`config.mk`:
```
export PLATFORM = ihp-sg13g2
export DESIGN_NAME = lsu
export DESIGN_NICKNAME = d
export VERILOG_FILES = /design/src/rtl/lsu_pkg.sv /design/src/rtl/lsu_align.sv /design/src/rtl/lsu.sv
export SDC_FILE = /design/constraint.sdc
export NUM_CORES = 1
export LEC_CHECK = 0
export BUFFER_PORTS_ARGS = -buffer_cell sg13g2_buf_1
export CORE_AREA = 18 18 153 156
export CTS_CLUSTER_SIZE = 5
export DETAILED_ROUTE_END_ITERATION = 16
export DIE_AREA = 0 0 171 174
export PLACE_DENSITY = 0.95
export SLEW_MARGIN = 20
export SYNTH_ARGS = -nofsm -noshare
export SYNTH_HDL_FRONTEND = slang
export SYNTH_SLANG_ARGS = --single-unit
```
`constraint.sdc`:
```
create_clock -name clk -period 2.8 [get_ports clk]
set_input_delay 0.7 -clock clk [delete_from_list [all_inputs] [get_ports clk]]
set_output_delay 0.7 -clock clk [all_outputs]
set_load 0.05 [all_outputs]
```
`src/rtl/lsu_pkg.sv`:
```
// Shared definitions for the load/store unit: word width, access size codes, FSM states
// and the misalignment rule.
package lsu_pkg;

    localparam int unsigned WordLen = 32;

    typedef enum logic [1:0] {
        SzB = 2'b00,
        SzH = 2'b01,
        SzW = 2'b10,
        SzR = 2'b11
    } lsu_size_e;

    typedef enum logic [2:0] {
        StIdle = 3'd0,
        StRd   = 3'd1,
        StData = 3'd2,
        StWr   = 3'd3,
        StErr  = 3'd4
    } lsu_state_e;

    function automatic logic is_misaligned(input lsu_size_e size, input logic [1:0] addr_lo);
        unique case (size)
            SzB:     return 1'b0;
            SzH:     return addr_lo[0];
            SzW:     return addr_lo != 2'b00;
            default: return 1'b1;
        endcase
    endfunction

endpackage

```
`src/rtl/lsu_align.sv`:
```
// Lane logic for the load/store unit: extracts and extends sub-word loads, and merges
// sub-word store data into the word just read from memory.
module lsu_align import lsu_pkg::*; (
    input  logic [WordLen-1:0] rdata_i,
    input  logic [WordLen-1:0] store_data_i,
    input  logic [1:0]         addr_lo_i,
    input  lsu_size_e          size_i,
    input  logic               unsigned_i,
    output logic [WordLen-1:0] load_data_o,
    output logic [WordLen-1:0] merge_data_o
);

    logic [WordLen-1:0] shifted;
    logic [7:0]         ld_byte;
    logic [15:0]        ld_half;

    always_comb begin
        shifted = rdata_i >> {addr_lo_i, 3'b000};
        ld_byte = shifted[7:0];
        // Halfword lane ignores addr[0]; misaligned halves are trapped upstream if enabled.
        ld_half = addr_lo_i[1] ? rdata_i[31:16] : rdata_i[15:0];

        unique case (size_i)
            SzB:     load_data_o = {{24{~unsigned_i & ld_byte[7]}}, ld_byte};
            SzH:     load_data_o = {{16{~unsigned_i & ld_half[15]}}, ld_half};
            default: load_data_o = rdata_i;
        endcase
    end

    always_comb begin
        merge_data_o = rdata_i;
        unique case (size_i)
            SzB:     merge_data_o[{addr_lo_i, 3'b000} +: 8] = store_data_i[7:0];
            SzH:     merge_data_o[{addr_lo_i[1], 4'b0000} +: 16] = store_data_i[15:0];
            default: merge_data_o = store_data_i;
        endcase
    end

endmodule

```
`src/rtl/lsu.sv`:
```
// Load/store unit: word-only memory port initiator with read-modify-write sub-word stores.
// Define LSU_MISALIGN_TRAP_EN to trap misaligned accesses through the ERR state.
module lsu import lsu_pkg::*; (
    input  logic               clk,
    input  logic               rst_n,
    input  logic               req_valid,
    output logic               req_ready,
    input  logic [WordLen-1:0] req_addr,
    input  logic               req_wen,
    input  logic [1:0]         req_size,
    input  logic               req_unsigned,
    input  logic [WordLen-1:0] req_wdata,
    output logic               rsp_valid,
    output logic [WordLen-1:0] rsp_rdata,
    output logic               rsp_err,
    output logic [WordLen-1:0] addr_d,
    output logic               wen,
    output logic [WordLen-1:0] wdata,
    input  logic [WordLen-1:0] rdata
);

    lsu_state_e         state_q;
    logic [WordLen-1:0] addr_q;
    logic               store_q;
    lsu_size_e          size_q;
    logic               unsigned_q;
    logic [WordLen-1:0] wdata_q;
    logic               rsp_valid_q;
    logic [WordLen-1:0] rsp_rdata_q;
    logic               rsp_err_q;

    logic [WordLen-1:0] load_data;
    logic [WordLen-1:0] merge_data;

    lsu_align u_align (
        .rdata_i      (rdata),
        .store_data_i (wdata_q),
        .addr_lo_i    (addr_q[1:0]),
        .size_i       (size_q),
        .unsigned_i   (unsigned_q),
        .load_data_o  (load_data),
        .merge_data_o (merge_data)
    );

    always_ff @(posedge clk or negedge rst_n) begin
        if (!rst_n) begin
            state_q     <= StIdle;
            addr_q      <= '0;
            store_q     <= 1'b0;
            size_q      <= SzB;
            unsigned_q  <= 1'b0;
            wdata_q     <= '0;
            rsp_valid_q <= 1'b0;
            rsp_rdata_q <= '0;
            rsp_err_q   <= 1'b0;
        end else begin
            rsp_valid_q <= 1'b0;
            rsp_err_q   <= 1'b0;
            unique case (state_q)
                StIdle: begin
                    if (req_valid) begin
                        addr_q     <= req_addr;
                        store_q    <= req_wen;
                        size_q     <= lsu_size_e'(req_size);
                        unsigned_q <= req_unsigned;
                        wdata_q    <= req_wdata;
`ifdef LSU_MISALIGN_TRAP_EN
                        if (is_misaligned(lsu_size_e'(req_size), req_addr[1:0])) begin
                            state_q <= StErr;
                        end else
`endif
                        if (req_wen && req_size[1]) begin
                            state_q <= StWr;
                        end else begin
                            state_q <= StRd;
                        end
                    end
                end
                StRd: state_q <= StData;
                StData: begin
                    rsp_valid_q <= 1'b1;
                    rsp_rdata_q <= store_q ? '0 : load_data;
                    state_q     <= StIdle;
                end
                StWr: begin
                    rsp_valid_q <= 1'b1;
                    rsp_rdata_q <= '0;
                    state_q     <= StIdle;
                end
`ifdef LSU_MISALIGN_TRAP_EN
                StErr: begin
                    rsp_valid_q <= 1'b1;
                    rsp_err_q   <= 1'b1;
                    rsp_rdata_q <= '0;
                    state_q     <= StIdle;
                end
`endif
                default: state_q <= StIdle;
            endcase
        end
    end

    // State resets asynchronously, so wen falls as soon as rst_n does.
    assign wen       = (state_q == StWr) || ((state_q == StData) && store_q);
    assign wdata     = (state_q == StWr) ? wdata_q : merge_data;
    assign addr_d    = {addr_q[WordLen-1:2], 2'b00};
    assign req_ready = (state_q == StIdle);
    assign rsp_valid = rsp_valid_q;
    assign rsp_rdata = rsp_rdata_q;
    assign rsp_err   = rsp_err_q;

endmodule

```
### Word-level counts from Yosys, hierarchy flattened

Index checks and enable logic that the tools add are counted.
W data, S select, Z words.

* flip-flop bits (word level): 104
* input bits: 103
* output and inout port bits: 100
* logic and storage cells: 43

* add/subtract/negate cells: 2
* equal/unequal tests: 5
* shifts and indexed selects: 5
* mux-type cells: 12
* bitwise logic cells: 3
* reduce and logical (&&, ||, !) cells: 8

Operator list (number)
* $pmux W32 S2: 3
* $bwmux W32: 2
* $mux W32: 2
* $shift A16 B7 Y32 const A: 1
* $shift A8 B7 Y32 const A: 1
* $shiftx A16 B7 Y32: 1
* $shiftx A8 B7 Y32: 1
* $shr A32 B5 Y8: 1
* $mux W16: 1
* $neg A5 Y7: 2
* $eq A3 B2 Y1 const B: 2
* $pmux W3 S2: 1
* $eq A3 B1 Y1 const B: 1
* $logic_not A3 Y1: 1
* $mux W3: 1
* $and A1 B1 Y1: 2
* $eq A2 B1 Y1 const B: 1
* $logic_and A1 B1 Y1: 2
* $logic_not A2 Y1: 1
* $mux W2: 1
* $ne A2 B2 Y1 const B: 1
* $reduce_and A2 Y1: 1
* $reduce_bool A2 Y1: 1
* $reduce_or A2 Y1: 1
* 3 further kinds: 3

### Longest topological paths before layout

Gate-level depths: netlist of the first run.

* depth in word-level cells: 5
* gate-level depth with buffers: 7
* mapped depth without buffers: 4

### Cells and area by module

From an unflattened synthesis of the first run, not the netlist that was laid out.

* cell total of the unflattened synthesis: 591
* area total of the unflattened synthesis: 10629.2 µm²

By module, submodules not included
* lsu: instances 1, cells each 364, area each 8226.5 µm², sequential area each 5045.8 µm²
* lsu_align: instances 1, cells each 227, area each 2402.7 µm², sequential area each 0.0 µm²

### Worst setup path before layout of the first run

No wires, ideal clock.

* path type: in2out
* start point: input rdata[15]
* end point: output wdata[15]
* arrival: 1231 ps
* required time: 2100 ps
* slack: 869 ps
* cell stages on the path: 4
* buffers on the path: 0
* path through: inv_1 > o21ai_1 > o21ai_1 > o21ai_1

* longest elaborated chain between the ends: 3
* elaborated cells on any way between the ends: 4
* classes of those cells: mux (4)

RTL lines
* start, declared: line lsu.sv:19 `input logic [WordLen-1:0] rdata`
* $bwmux W32, on equally long branches: line lsu_align.sv:34, lsu_align.sv:33
* $pmux W32 S2 (*): line lsu_align.sv:32 `unique case (size_i)`
* $mux W32 (*): line lsu.sv:105 `assign wdata = (state_q == StWr) ? wdata_q : merge_data;`
* end, declared: line lsu.sv:18 `output logic [WordLen-1:0] wdata,`

Every way passes the cells marked *; elsewhere a longest branch is shown, timed or not.

### Worst setup path in the final report of the first run

* start point: register addr_q[1]
* end point: output wdata[18]

* longest elaborated chain between the ends: 5
* elaborated cells on any way between the ends: 10
* classes of those cells: add/sub (2); shift (4); mux (4)

RTL lines
* start, declared: line lsu.sv:23 `logic [WordLen-1:0] addr_q;`
* start signal, assigned: line lsu.sv:62 `addr_q <= req_addr;`
* $neg A5 Y7, on equally long branches: line lsu_align.sv:34, lsu_align.sv:33
* $shiftx A16 B7 Y32 (tied with other cells): line lsu_align.sv:34 `SzH: merge_data_o[{addr_lo_i[1], 4'b0000} +: 16] = store_data_i[15:0];`
* $bwmux W32, on equally long branches: line lsu_align.sv:34, lsu_align.sv:33
* $pmux W32 S2 (*): line lsu_align.sv:32
* $mux W32 (*): line lsu.sv:105

Marks and branches as above.

==> run summary, run 1 <==
status: finished with violations
failing checks: max-fanout violations
yosys warns: 1
Final Util: 63.28%
fill count: 855
vias in the first global route: 4952
clk buf depth: 2
Hold Crit Depth: 1
Crit-path slowest cell: nand2_1
Slew HR: 84.43%
initial core utilization: 54.63%
initial antenna violation count: 0
GRT Metal3 Usage: 17.47%
routing usage on Metal4: 1.148%
CTS hold repair buffers: 0
vias per cell: 6.650
Final Hold Vio Count: 0
register bit count reported by yosys: 103
largest family of logic cells by synthesized area: multiplexers
Worst Hold Class: flip-flop to flip-flop
post-synthesis xor/xnor area fraction: 0%
type of origin of the critical path: flip-flop
grt total ovfl: 0
critical path's top delay family: buffers and inverters
area delta synth->final: 15.83%
maximum clock rate: 411.5 MHz
R2R depth: 7
Core Region: 18290 um2
first-pass GRT wire length: 37.58 mm
Min-Delay Startpoint: addr_q[20]$_DFFE_PN0P_
CP max stage delay: 0.37 ns
crit path cell chain: buf_1, nand2_1, mux2_1, mux2_1, buf_1
FF-to-FF setup slack: 1.16 ns
max cap viols: 0
Critical Path Fanout Max: 8
Final Max Slew Viols: 0
multi-input logic area: 4090 um2
largest net degree at the start of global routing: 17
Place WS: 0.7766 ns
skew final: 0.002736 ns
sequential cell area: 5046 um2
final setup violation count: 0
pins over their fanout limit: 1
RSZ-0062 raised after global routing: false
Syn Area/Cell: 19.10 um2
Post-Route WL: 25.58 mm
DR WL/cell: 34.71 um
CTS tree: done
layout cell share with drive strength beyond 1: 4.749%
nets@finish: 833
sum of negative setup slack: 0 ns
CTS buffer count: 17
worst ir drop on vdd: 6774 uV
Final Hold Slack: 0.3140 ns
post_cts resized: 0
CTS Sinks: 103
DP HPWL: 21.47 mm
Critical Path Sink Type: primary output
multiplexer share of the synthesized area: 18.03%
Tot GR Track Use: 11.42%
leak pwr: 501.3 nW
Worst Max-Slew Pin Slew: 0.3903 ns
period utilisation layout: 86.78%
most common cell after layout, fill and taps aside: buf_1
CP Buf/Inv Count: 2
fin cells: 737
htree depth: 4
PD cells: 502.4 nW/um2
FP Rows: 36
Worst Setup Path Type: flip-flop to primary output
Clock transition at path regs: 0.04 ns
Worst Path Arrival: 1.73 ns
Reg2Reg Launch Point: addr_q[1]$_DFFE_PN0P_
post-synthesis sequential area ratio: 50.50%
TritonRoute pass-1 iters: 4
vias: 4901
RR Endpoint: rsp_rdata[18]$_DFFE_PN0P_
clock latency on the worst-skew pair: 0.34 ns
Simple-Gate Fraction of Synth Area: 12.11%
remaining antenna violation count: 0
DRC Markers: 0
die width: 171 um
CTS root buf: buf_4
# Taps: 0
drt initial violations: 514
hold path endpoint: addr_q[20]$_DFFE_PN0P_
compound-gate portion of the synthesized area: 10.78%
n_diodes: 0
placed instance area: 11130 um2
Synth cell types: 35
PortBufs: 199
die area: 29750 um2
area of the mapped netlist: 9992 um2
I/O pins: 203
Min Clock Period, post-route: 2.430 ns
CP required: 2.10 ns
Die Span Y: 174 um
gr busiest metal: Metal2
placed cell count: 711
most frequent cells in the layout: 260 x buf_1, 103 x dfrbpq_1, 96 x mux2_1
Syn Inst Count: 523
Placer Congestion: 0.5741
setup bufs post-CTS: 0
final setup margin: 0.3700 ns
GR Layer Usage Metal2: 28.22%
Pwr Total: 5.815 mW
Post-Layout Inst Area: 11570 um2
==> where the power goes <==
part | total [mW] | internal [mW] | switching [mW]
Clock | 0.805 | 0.441 | 0.363
Combinational | 2.22 | 0.691 | 1.53
Sequential | 2.79 | 2.57 | 0.217
==> flip-flops by register name, indices dropped and copies added (netlist names) <==
signal	flops
unsigned_q	1
store_q	1
rsp_valid	1
wdata_q	32
state_q	2
rsp_rdata	32
addr_q	32
size_q	2
==> logic make-up (layout without fill, tap and decap cells) <==
| group | after synthesis | after routing |
|---|---|---|
| AND/OR/NAND/NOR | 130 | 130 |
| flip-flops | 103 | 103 |
| AO/OA/AOI/OAI | 102 | 102 |
| multiplexers | 99 | 99 |
| buffers and inverters | 88 | 300 |
| other | 1 | 3 |
==> layer usage <==
| metal | wire length, um | part of all wire, % | up-vias |
|---|---|---|---|
| Metal1 | - | - | 2344 |
| Metal2 | 12400 | 48 | 2302 |
| Metal3 | 11280 | 44 | 253 |
| Metal4 | 1897 | 7.4 | 2 |
| Metal5 | 3 | 0.012 | - |
==> final cells by class <==
type / count / share of cell area (%)
Tie cell: 3 / 0.1881
Sequential cell: 103 / 43.60
Clock inverter: 9 / 0.4233
Timing Repair Buffer: 262 / 16.46
Clock buffer: 17 / 3.386
Multi-Input combinational cell: 331 / 35.33
Inverter: 12 / 0.6114
==> synthesized netlist by cell type (all sizes together) <==
| cell | count | area share (%) |
|---|---|---|
| dfrbpq | 103 | 51 |
| mux2 | 99 | 18 |
| buf | 76 | 7.8 |
| o21ai | 50 | 4.5 |
| nand2 | 39 | 2.9 |
| nand3 | 24 | 2.2 |
| nand4 | 17 | 1.9 |
| a22oi | 16 | 1.7 |
| a221oi | 15 | 2.2 |
| inv | 12 | 0.71 |
| a21oi | 11 | 1.1 |
| nor2b | 11 | 1.0 |
| a21o | 10 | 1.3 |
| nor2 | 9 | 0.73 |
| nand2b | 8 | 0.73 |
| and2 | 7 | 0.64 |
| and3 | 6 | 0.76 |
| nor3 | 4 | 0.58 |
| and4 | 2 | 0.31 |
| nand3b | 1 | 0.13 |
| nor4 | 1 | 0.22 |
| or2 | 1 | 0.091 |
| tielo | 1 | 0.073 |
==> worst max path at each step <==
stage | start | to | slack, ns | cells past startpoint
3_5_place_dp | addr_q[1]$_DFFE_PN0P_ | wdata[18] | 0.78 | 5
2_1_floorplan | rdata[15] | wdata[15] | 0.87 | 4
5_1_grt | addr_q[1]$_DFFE_PN0P_ | wdata[18] | 0.27 | 5
4_1_cts | addr_q[1]$_DFFE_PN0P_ | wdata[18] | 0.38 | 5
6_report | addr_q[1]$_DFFE_PN0P_ | wdata[18] | 0.37 | 5
3_3_place_gp | rdata[31] | wdata[31] | 0.81 | 4
No activity file was read; power rests on OpenSTA's default activity.
==> run 2: changes to the inputs <==
==> constraint.sdc (replaced) <==
create_clock -name clk -period 2.8 [get_ports clk]
set_input_delay 0.28 -clock clk [delete_from_list [all_inputs] [get_ports clk]]
set_output_delay 0.28 -clock clk [all_outputs]
set_load 0.05 [all_outputs]
==> run 2 against run 1 <==
The run still ends with max-fanout violations unresolved. Worst setup slack better by 0.39 ns. Sequential power about the same. Non-clock buffer count down 1. Sequential share of layout area about the same. Die area unchanged.
==> run summary, run 2 (same netlist as run 1, synthesis figures left out) <==
CTS root buf: buf_4 (unchanged)
Place WS: 1.161 ns (was 0.7766 ns)
Worst Hold Class: primary input to flip-flop (was flip-flop to flip-flop)
Die Span Y: 174 um (unchanged)
initial core utilization: 54.63% (unchanged)
setup bufs post-CTS: 0 (unchanged)
first-pass GRT wire length: 38.18 mm (was 37.58 mm)
vias per cell: 6.614 (was 6.650)
grt total ovfl: 0 (unchanged)
Metal2 WL: 12.18 mm (was 12.40 mm)
Worst setup endpoint: wdata[10] (was wdata[18])
Core Region: 18290 um2 (unchanged)
final setup margin: 0.7564 ns (was 0.3700 ns)
worst ir drop on vdd: 6728 uV (was 6774 uV)
drt initial violations: 483 (was 514)
R2R depth: 7 (unchanged)
area delta synth->final: 15.74% (was 15.83%)
PortBufs: 199 (unchanged)
nets@finish: 832 (was 833)
type of origin of the critical path: flip-flop (unchanged)
remaining antenna violation count: 0 (unchanged)
Min Clock Period, post-route: 2.044 ns (was 2.430 ns)
layout cell share with drive strength beyond 1: 4.620% (was 4.749%)
leak pwr: 494.8 nW (was 501.3 nW)
pins over their fanout limit: 1 (unchanged)
vias: 4868 (was 4901)
clk buf depth: 2 (unchanged)
Worst Max-Slew Pin Slew: 0.4389 ns (was 0.3903 ns)
max cap viols: 0 (unchanged)
CTS buffer count: 17 (unchanged)
Final Hold Vio Count: 0 (unchanged)
sequential cell area: 5046 um2 (unchanged)
FF-to-FF setup slack: 1.14 ns (was 1.16 ns)
final setup violation count: 0 (unchanged)
Tot GR Track Use: 11.59% (was 11.42%)
most frequent cells in the layout: 260 x buf_1, 103 x dfrbpq_1, 96 x mux2_1 (unchanged)
FP Rows: 36 (unchanged)
status: finished with violations (unchanged)
failing checks: max-fanout violations (unchanged)
most common cell after layout, fill and taps aside: buf_1 (unchanged)
DP HPWL: 21.45 mm (was 21.47 mm)
htree depth: 4 (unchanged)
maximum clock rate: 489.3 MHz (was 411.5 MHz)
skew final: 0.007346 ns (was 0.002736 ns)
multi-input logic area: 4090 um2 (unchanged)
# Taps: 0 (unchanged)
RSZ-0062 raised after global routing: false (unchanged)
RR Endpoint: addr_q[6]$_DFFE_PN0P_ (was rsp_rdata[18]$_DFFE_PN0P_)
I/O pins: 203 (unchanged)
Metal4 wire length: 2.183 mm (was 1.897 mm)
CTS hold repair buffers: 0 (unchanged)
PD cells: 502.3 nW/um2 (was 502.4 nW/um2)
Clock transition at path regs: 0.04 ns (about the same)
period utilisation layout: 72.99% (was 86.78%)
fill count: 892 (was 855)
DRC Markers: 0 (unchanged)
Post-Route WL: 25.46 mm (was 25.58 mm)
DR WL/cell: 34.60 um (was 34.71 um)
Slew HR: 82.49% (was 84.43%)
post_cts resized: 0 (unchanged)
sum of negative setup slack: 0 ns (unchanged)
Worst Setup Path Type: flip-flop to primary output (unchanged)
Reg2Reg Launch Point: state_q[1]$_DFFE_PN0P_ (was addr_q[1]$_DFFE_PN0P_)
TritonRoute pass-1 iters: 4 (unchanged)
Metal3 routed WL: 11.02 mm (was 11.28 mm)
Hold Crit Depth: 2 (was 1)
Critical Path Fanout Max: 8 (unchanged)
CTS Sinks: 103 (unchanged)
vias in the first global route: 4895 (was 4952)
initial antenna violation count: 0 (unchanged)
die area: 29750 um2 (unchanged)
CTS tree: done (unchanged)
clock latency on the worst-skew pair: 0.34 ns (about the same)
Worst Path Arrival: 1.76 ns (was 1.73 ns)
Final Max Slew Viols: 0 (unchanged)
Pwr Total: 5.809 mW (was 5.815 mW)
CP required: 2.52 ns (was 2.10 ns)
largest net degree at the start of global routing: 17 (unchanged)
n_diodes: 0 (unchanged)
die width: 171 um (unchanged)
Placer Congestion: 0.5762 (was 0.5741)
start point of the critical path: state_q[1]$_DFFE_PN0P_ (was addr_q[1]$_DFFE_PN0P_)
Critical Path Sink Type: primary output (unchanged)
==> run 2: worst max-delay path: stages (launching register included) <==
cell and delay, ns:
dfrbpq_1 0.25, buf_1 0.17, inv_2 0.06, o21ai_1 0.15, buf_1 0.22, buf_1 0.20
a21oi_1 0.07, a21o_1 0.12, buf_1 0.19
==> run 2: metal layers <==
metal | up-vias | share of wire (%) | GRT usage, %
Metal5 | - | 0.30 | 0
Metal4 | 8 | 8.6 | 1.238
Metal3 | 321 | 43 | 17.88
Metal2 | 2204 | 48 | 28.39
Metal1 | 2335 | - | -
==> run 2: power breakdown <==
part / total, mW / switching (mW) / internal, mW
clock: 0.808 / 0.366 / 0.442
sequential: 2.79 / 0.215 / 2.57
combinational: 2.21 / 1.52 / 0.690
==> run 2: layout make-up <==
type                       instances  share of cell area (%)
inverter                          12                  0.6119
tie                                3                  0.1883
clock inverter                     9                  0.4236
multi-input combinational        331                   35.36
clock buffer                      17                   3.389
sequential                       103                   43.63
timing repair buffer             261                   16.39
==> run 2: worst min-delay path by stage <==
stage / startpoint / end / slack (ns)
floorplan: state_q[1]$_DFFE_PN0P_ / rsp_valid$_DFF_PN0_ / 0.19
global placement: addr_q[25]$_DFFE_PN0P_ / addr_q[25]$_DFFE_PN0P_ / 0.31
detailed placement: addr_q[15]$_DFFE_PN0P_ / addr_q[15]$_DFFE_PN0P_ / 0.31
CTS: req_wdata[16] / wdata_q[16]$_DFFE_PN0P_ / 0.11
global route: req_wdata[23] / wdata_q[23]$_DFFE_PN0P_ / 0.07
finish: req_wdata[16] / wdata_q[16]$_DFFE_PN0P_ / 0.12
==> run 2: through the flow <==
stage | hold slack (ns) | cells | utilization [%] | cell area (um2)
after floorplan | 0.1922 | 525 | - | 10010
after global placement | 0.3062 | 710 | 60.82 | 11120
after detailed placement | 0.3095 | 710 | 60.82 | 11120
after CTS | 0.1079 | 736 | 63.23 | 11570
after global routing | 0.07414 | 736 | 63.23 | 11570
final | 0.1212 | 736 | 63.23 | 11570
==> run 3: changes to the inputs <==
- ABC_AREA: default -> 1
- CORE_AREA: 18 18 153 156 -> 18 18 165 168
- DIE_AREA: 0 0 171 174 -> 0 0 183 186
- PLACE_DENSITY: 0.95 -> 0.85
- clock period: 2.8 -> 1.8 ns (I/O delays scaled with it)
==> run 3 against run 2 <==
The flow still finishes with violations (max-fanout violations). Non-clock buffer count rose by 3. Clock power grew 150%. Design area grew 6.6%. Critical endpoint is now wdata[5]. Critical path depth is the same. Worst setup slack worse by 0.67 ns.
==> run summary, run 3 <==
Synth cell types: 22 (was 35)
RR Endpoint: wdata_q[21]$_DFFE_PN0P_ (was addr_q[6]$_DFFE_PN0P_)
area delta synth->final: 24.13% (was 15.74%)
multi-input logic area: 3897 um2 (was 4090 um2)
Post-Layout Inst Area: 12330 um2 (was 11570 um2)
first-pass GRT wire length: 36.35 mm (was 38.18 mm)
Yosys top cell area share: 50.80% (was 50.50%)
CP required: 1.62 ns (was 2.52 ns)
Post-synth top flop: dfrbpq_1 (unchanged)
fin cells: 862 (was 736)
Critical Path Fanout Max: 8 (unchanged)
DRC Markers: 0 (unchanged)
TritonRoute pass-1 iters: 4 (unchanged)
layout cell share with drive strength beyond 1: 7.773% (was 4.620%)
clk buf depth: 2 (unchanged)
Clock transition at path regs: 0.03 ns (was 0.04 ns)
maximum clock rate: 584.3 MHz
largest net degree at the start of global routing: 17 (unchanged)
start point of the critical path: state_q[1]$_DFFE_PN0P_ (unchanged)
most common cell after layout, fill and taps aside: buf_1 (unchanged)
Slew HR: 86.92% (was 82.49%)
I/O pins: 203 (unchanged)
FF-to-FF setup slack: 0.37 ns (was 1.14 ns)
vias: 5191 (was 4868)
sequential cell area: 5048 um2 (was 5046 um2)
Yosys top cell by area: dfrbpq_1 (unchanged)
hold path endpoint: wdata_q[3]$_DFFE_PN0P_ (was wdata_q[16]$_DFFE_PN0P_)
n_diodes: 0 (unchanged)
Worst Hold Class: primary input to flip-flop (unchanged)
vias in the first global route: 5064 (was 4895)
Metal4 wire length: 1.806 mm (was 2.183 mm)
initial antenna violation count: 0 (unchanged)
highest metal used: Metal5 (unchanged)
CTS Sinks: 103 (unchanged)
Min-Delay Startpoint: req_wdata[3] (was req_wdata[16])
area of the mapped netlist: 9934 um2 (was 9992 um2)
htree depth: 4 (unchanged)
Syn Inst Count: 637 (was 523)
Commonest cells post-synth: 146 x nand2_1, 103 x dfrbpq_1, 60 x o21ai_1 (was 103 x dfrbpq_1, 96 x mux2_1, 50 x o21ai_1)
placed instance area: 11470 um2 (was 11120 um2)
Critical Path Sink Type: primary output (unchanged)
# Taps: 0 (unchanged)
CTS root buf: buf_8 (was buf_4)
initial core utilization: 46.03% (was 54.63%)
worst ir drop on vdd: 8894 uV (was 6728 uV)
RSZ-0062 raised after global routing: true (was false)
DP HPWL: 20.87 mm (was 21.45 mm)
Die Span Y: 186 um (was 174 um)
PD cells: 785.5 nW/um2 (was 502.3 nW/um2)
top-count cell post-synth: nand2_1 (was dfrbpq_1)
register bit count reported by yosys: 103 (unchanged)
Final Max Slew Viols: 0 (unchanged)
CTS tree: done (unchanged)
Post-Route WL: 25.18 mm (was 25.46 mm)
Metal2 WL: 12.41 mm (was 12.18 mm)
dominant cells by area after synthesis: dfrbpq_1 51%, nand2_1 11%, mux2_1 9.1% (was dfrbpq_1 51%, mux2_1 17%, o21ai_1 4.5%)
PortBufs: 199 (unchanged)
Syn Area/Cell: 15.59 um2 (was 19.10 um2)
yosys warns: 1 (unchanged)
vias per cell: 6.022 (was 6.614)
DR WL/cell: 29.21 um (was 34.60 um)
failing checks: max-fanout violations (unchanged)
Place WS: 0.3596 ns (was 1.161 ns)
Worst Path Arrival: 1.53 ns (was 1.76 ns)
R2R depth: 5 (was 7)
clock latency on the worst-skew pair: 0.30 ns (was 0.34 ns)
Worst Max-Slew Pin Slew: 0.3281 ns (was 0.4389 ns)
skew final: 0.01709 ns (was 0.007346 ns)
placed cell count: 833 (was 710)
most frequent cells in the layout: 237 x buf_1, 146 x nand2_1, 102 x dfrbpq_1 (was 260 x buf_1, 103 x dfrbpq_1, 96 x mux2_1)
drt initial violations: 414 (was 483)
Core Region: 21580 um2 (was 18290 um2)
Final Util: 57.13% (was 63.23%)
leak pwr: 664.8 nW (was 494.8 nW)
final setup margin: 0.08866 ns (was 0.7564 ns)
Worst Setup Path Type: flip-flop to primary output (unchanged)
Metal3 routed WL: 10.93 mm (was 11.02 mm)
Tot GR Track Use: 9.746% (was 11.59%)
type of origin of the critical path: flip-flop (unchanged)
CTS hold repair buffers: 0 (unchanged)
Final Hold Vio Count: 0 (unchanged)
remaining antenna violation count: 0 (unchanged)
fill count: 1147 (was 892)
post-synthesis sequential area ratio: 50.80% (was 50.50%)
Min Clock Period, post-route: 1.711 ns
die area: 34040 um2 (was 29750 um2)
FP Rows: 39 (was 36)
CTS buffer count: 17 (unchanged)
Placer Congestion: 0.5869 (was 0.5762)
Hold Crit Depth: 3 (was 2)
nets@finish: 958 (was 832)
Reg2Reg Launch Point: state_q[1]$_DFFE_PN0P_ (unchanged)
period utilisation layout: 95.07%
max cap viols: 0 (unchanged)
final setup violation count: 0 (unchanged)
die width: 183 um (was 171 um)
status: finished with violations (unchanged)
pins over their fanout limit: 1 (unchanged)
grt total ovfl: 0 (unchanged)
run 3: cell families after synthesis:
| kind of cell | count (synthesis) | share of synthesized area (%) |
|---|---|---|
| multiplexers | 50 | 9.134 |
| AND/OR/NAND/NOR | 228 | 17.87 |
| other | 1 | 0.07307 |
| buffers and inverters | 130 | 10.05 |
| flip-flops | 103 | 50.80 |
| AO/OA/AOI/OAI | 125 | 12.08 |
run 3: metrics by stage:
stage | hold slack [ns] | total power, mW | setup TNS (ns)
3_3_place_gp | 0.2688 | 7.591 | 0
6_report | 0.05704 | 9.686 | 0
3_5_place_dp | 0.2823 | 7.641 | 0
2_1_floorplan | 0.2118 | 6.560 | 0
4_1_cts | 0.04523 | 9.670 | 0
5_1_grt | 0.007516 | 10.05 | -0.2031
run 3: where the power goes:
part | total, mW | switching, mW | internal (mW)
Sequential | 4.19 | 0.268 | 3.92
Clock | 2.01 | 0.661 | 1.35
Combinational | 3.49 | 2.37 | 1.12
Total | 9.69 | 3.30 | 6.38
run 3: per-layer routing:
metal   up-vias  GRT usage (%)
Metal1     2598              -
Metal2     2310          24.89
Metal3      275          14.86
Metal4        8         0.5659
Metal5        -              0
run 3: final cells by class:
class	instances	share of cell area (%)
clock buffer	17	6.077
clock inverter	9	0.3973
inverter	63	2.869
multi-input combinational	403	31.61
sequential	103	40.94
tie	3	0.1766
timing repair buffer	264	17.94
run 3: worst max-delay path by stage:
stage	slack (ns)	cells after the start	endpoint
2_1_floorplan	0.48	6	wdata[10]
3_5_place_dp	0.36	8	wdata[19]
5_1_grt	-0.04	8	wdata[5]
3_3_place_gp	0.41	8	wdata[30]
4_1_cts	0.04	8	wdata[19]
6_report	0.09	8	wdata[5]
run 3: what timing repair did:
item                       CTS  global route
hold endpoints to repair     0             0
resized for setup            0            11
setup endpoints to repair    0            28
setup buffers                0             3
run 3: critical path, cell delays in order (launching register included):
cell,delay (ns)
dfrbpq_1,0.24
nand2_2,0.11
inv_2,0.08
nor2_2,0.15
nand2_2,0.18
nor2_2,0.11
buf_8,0.10
o21ai_1,0.06
buf_1,0.20
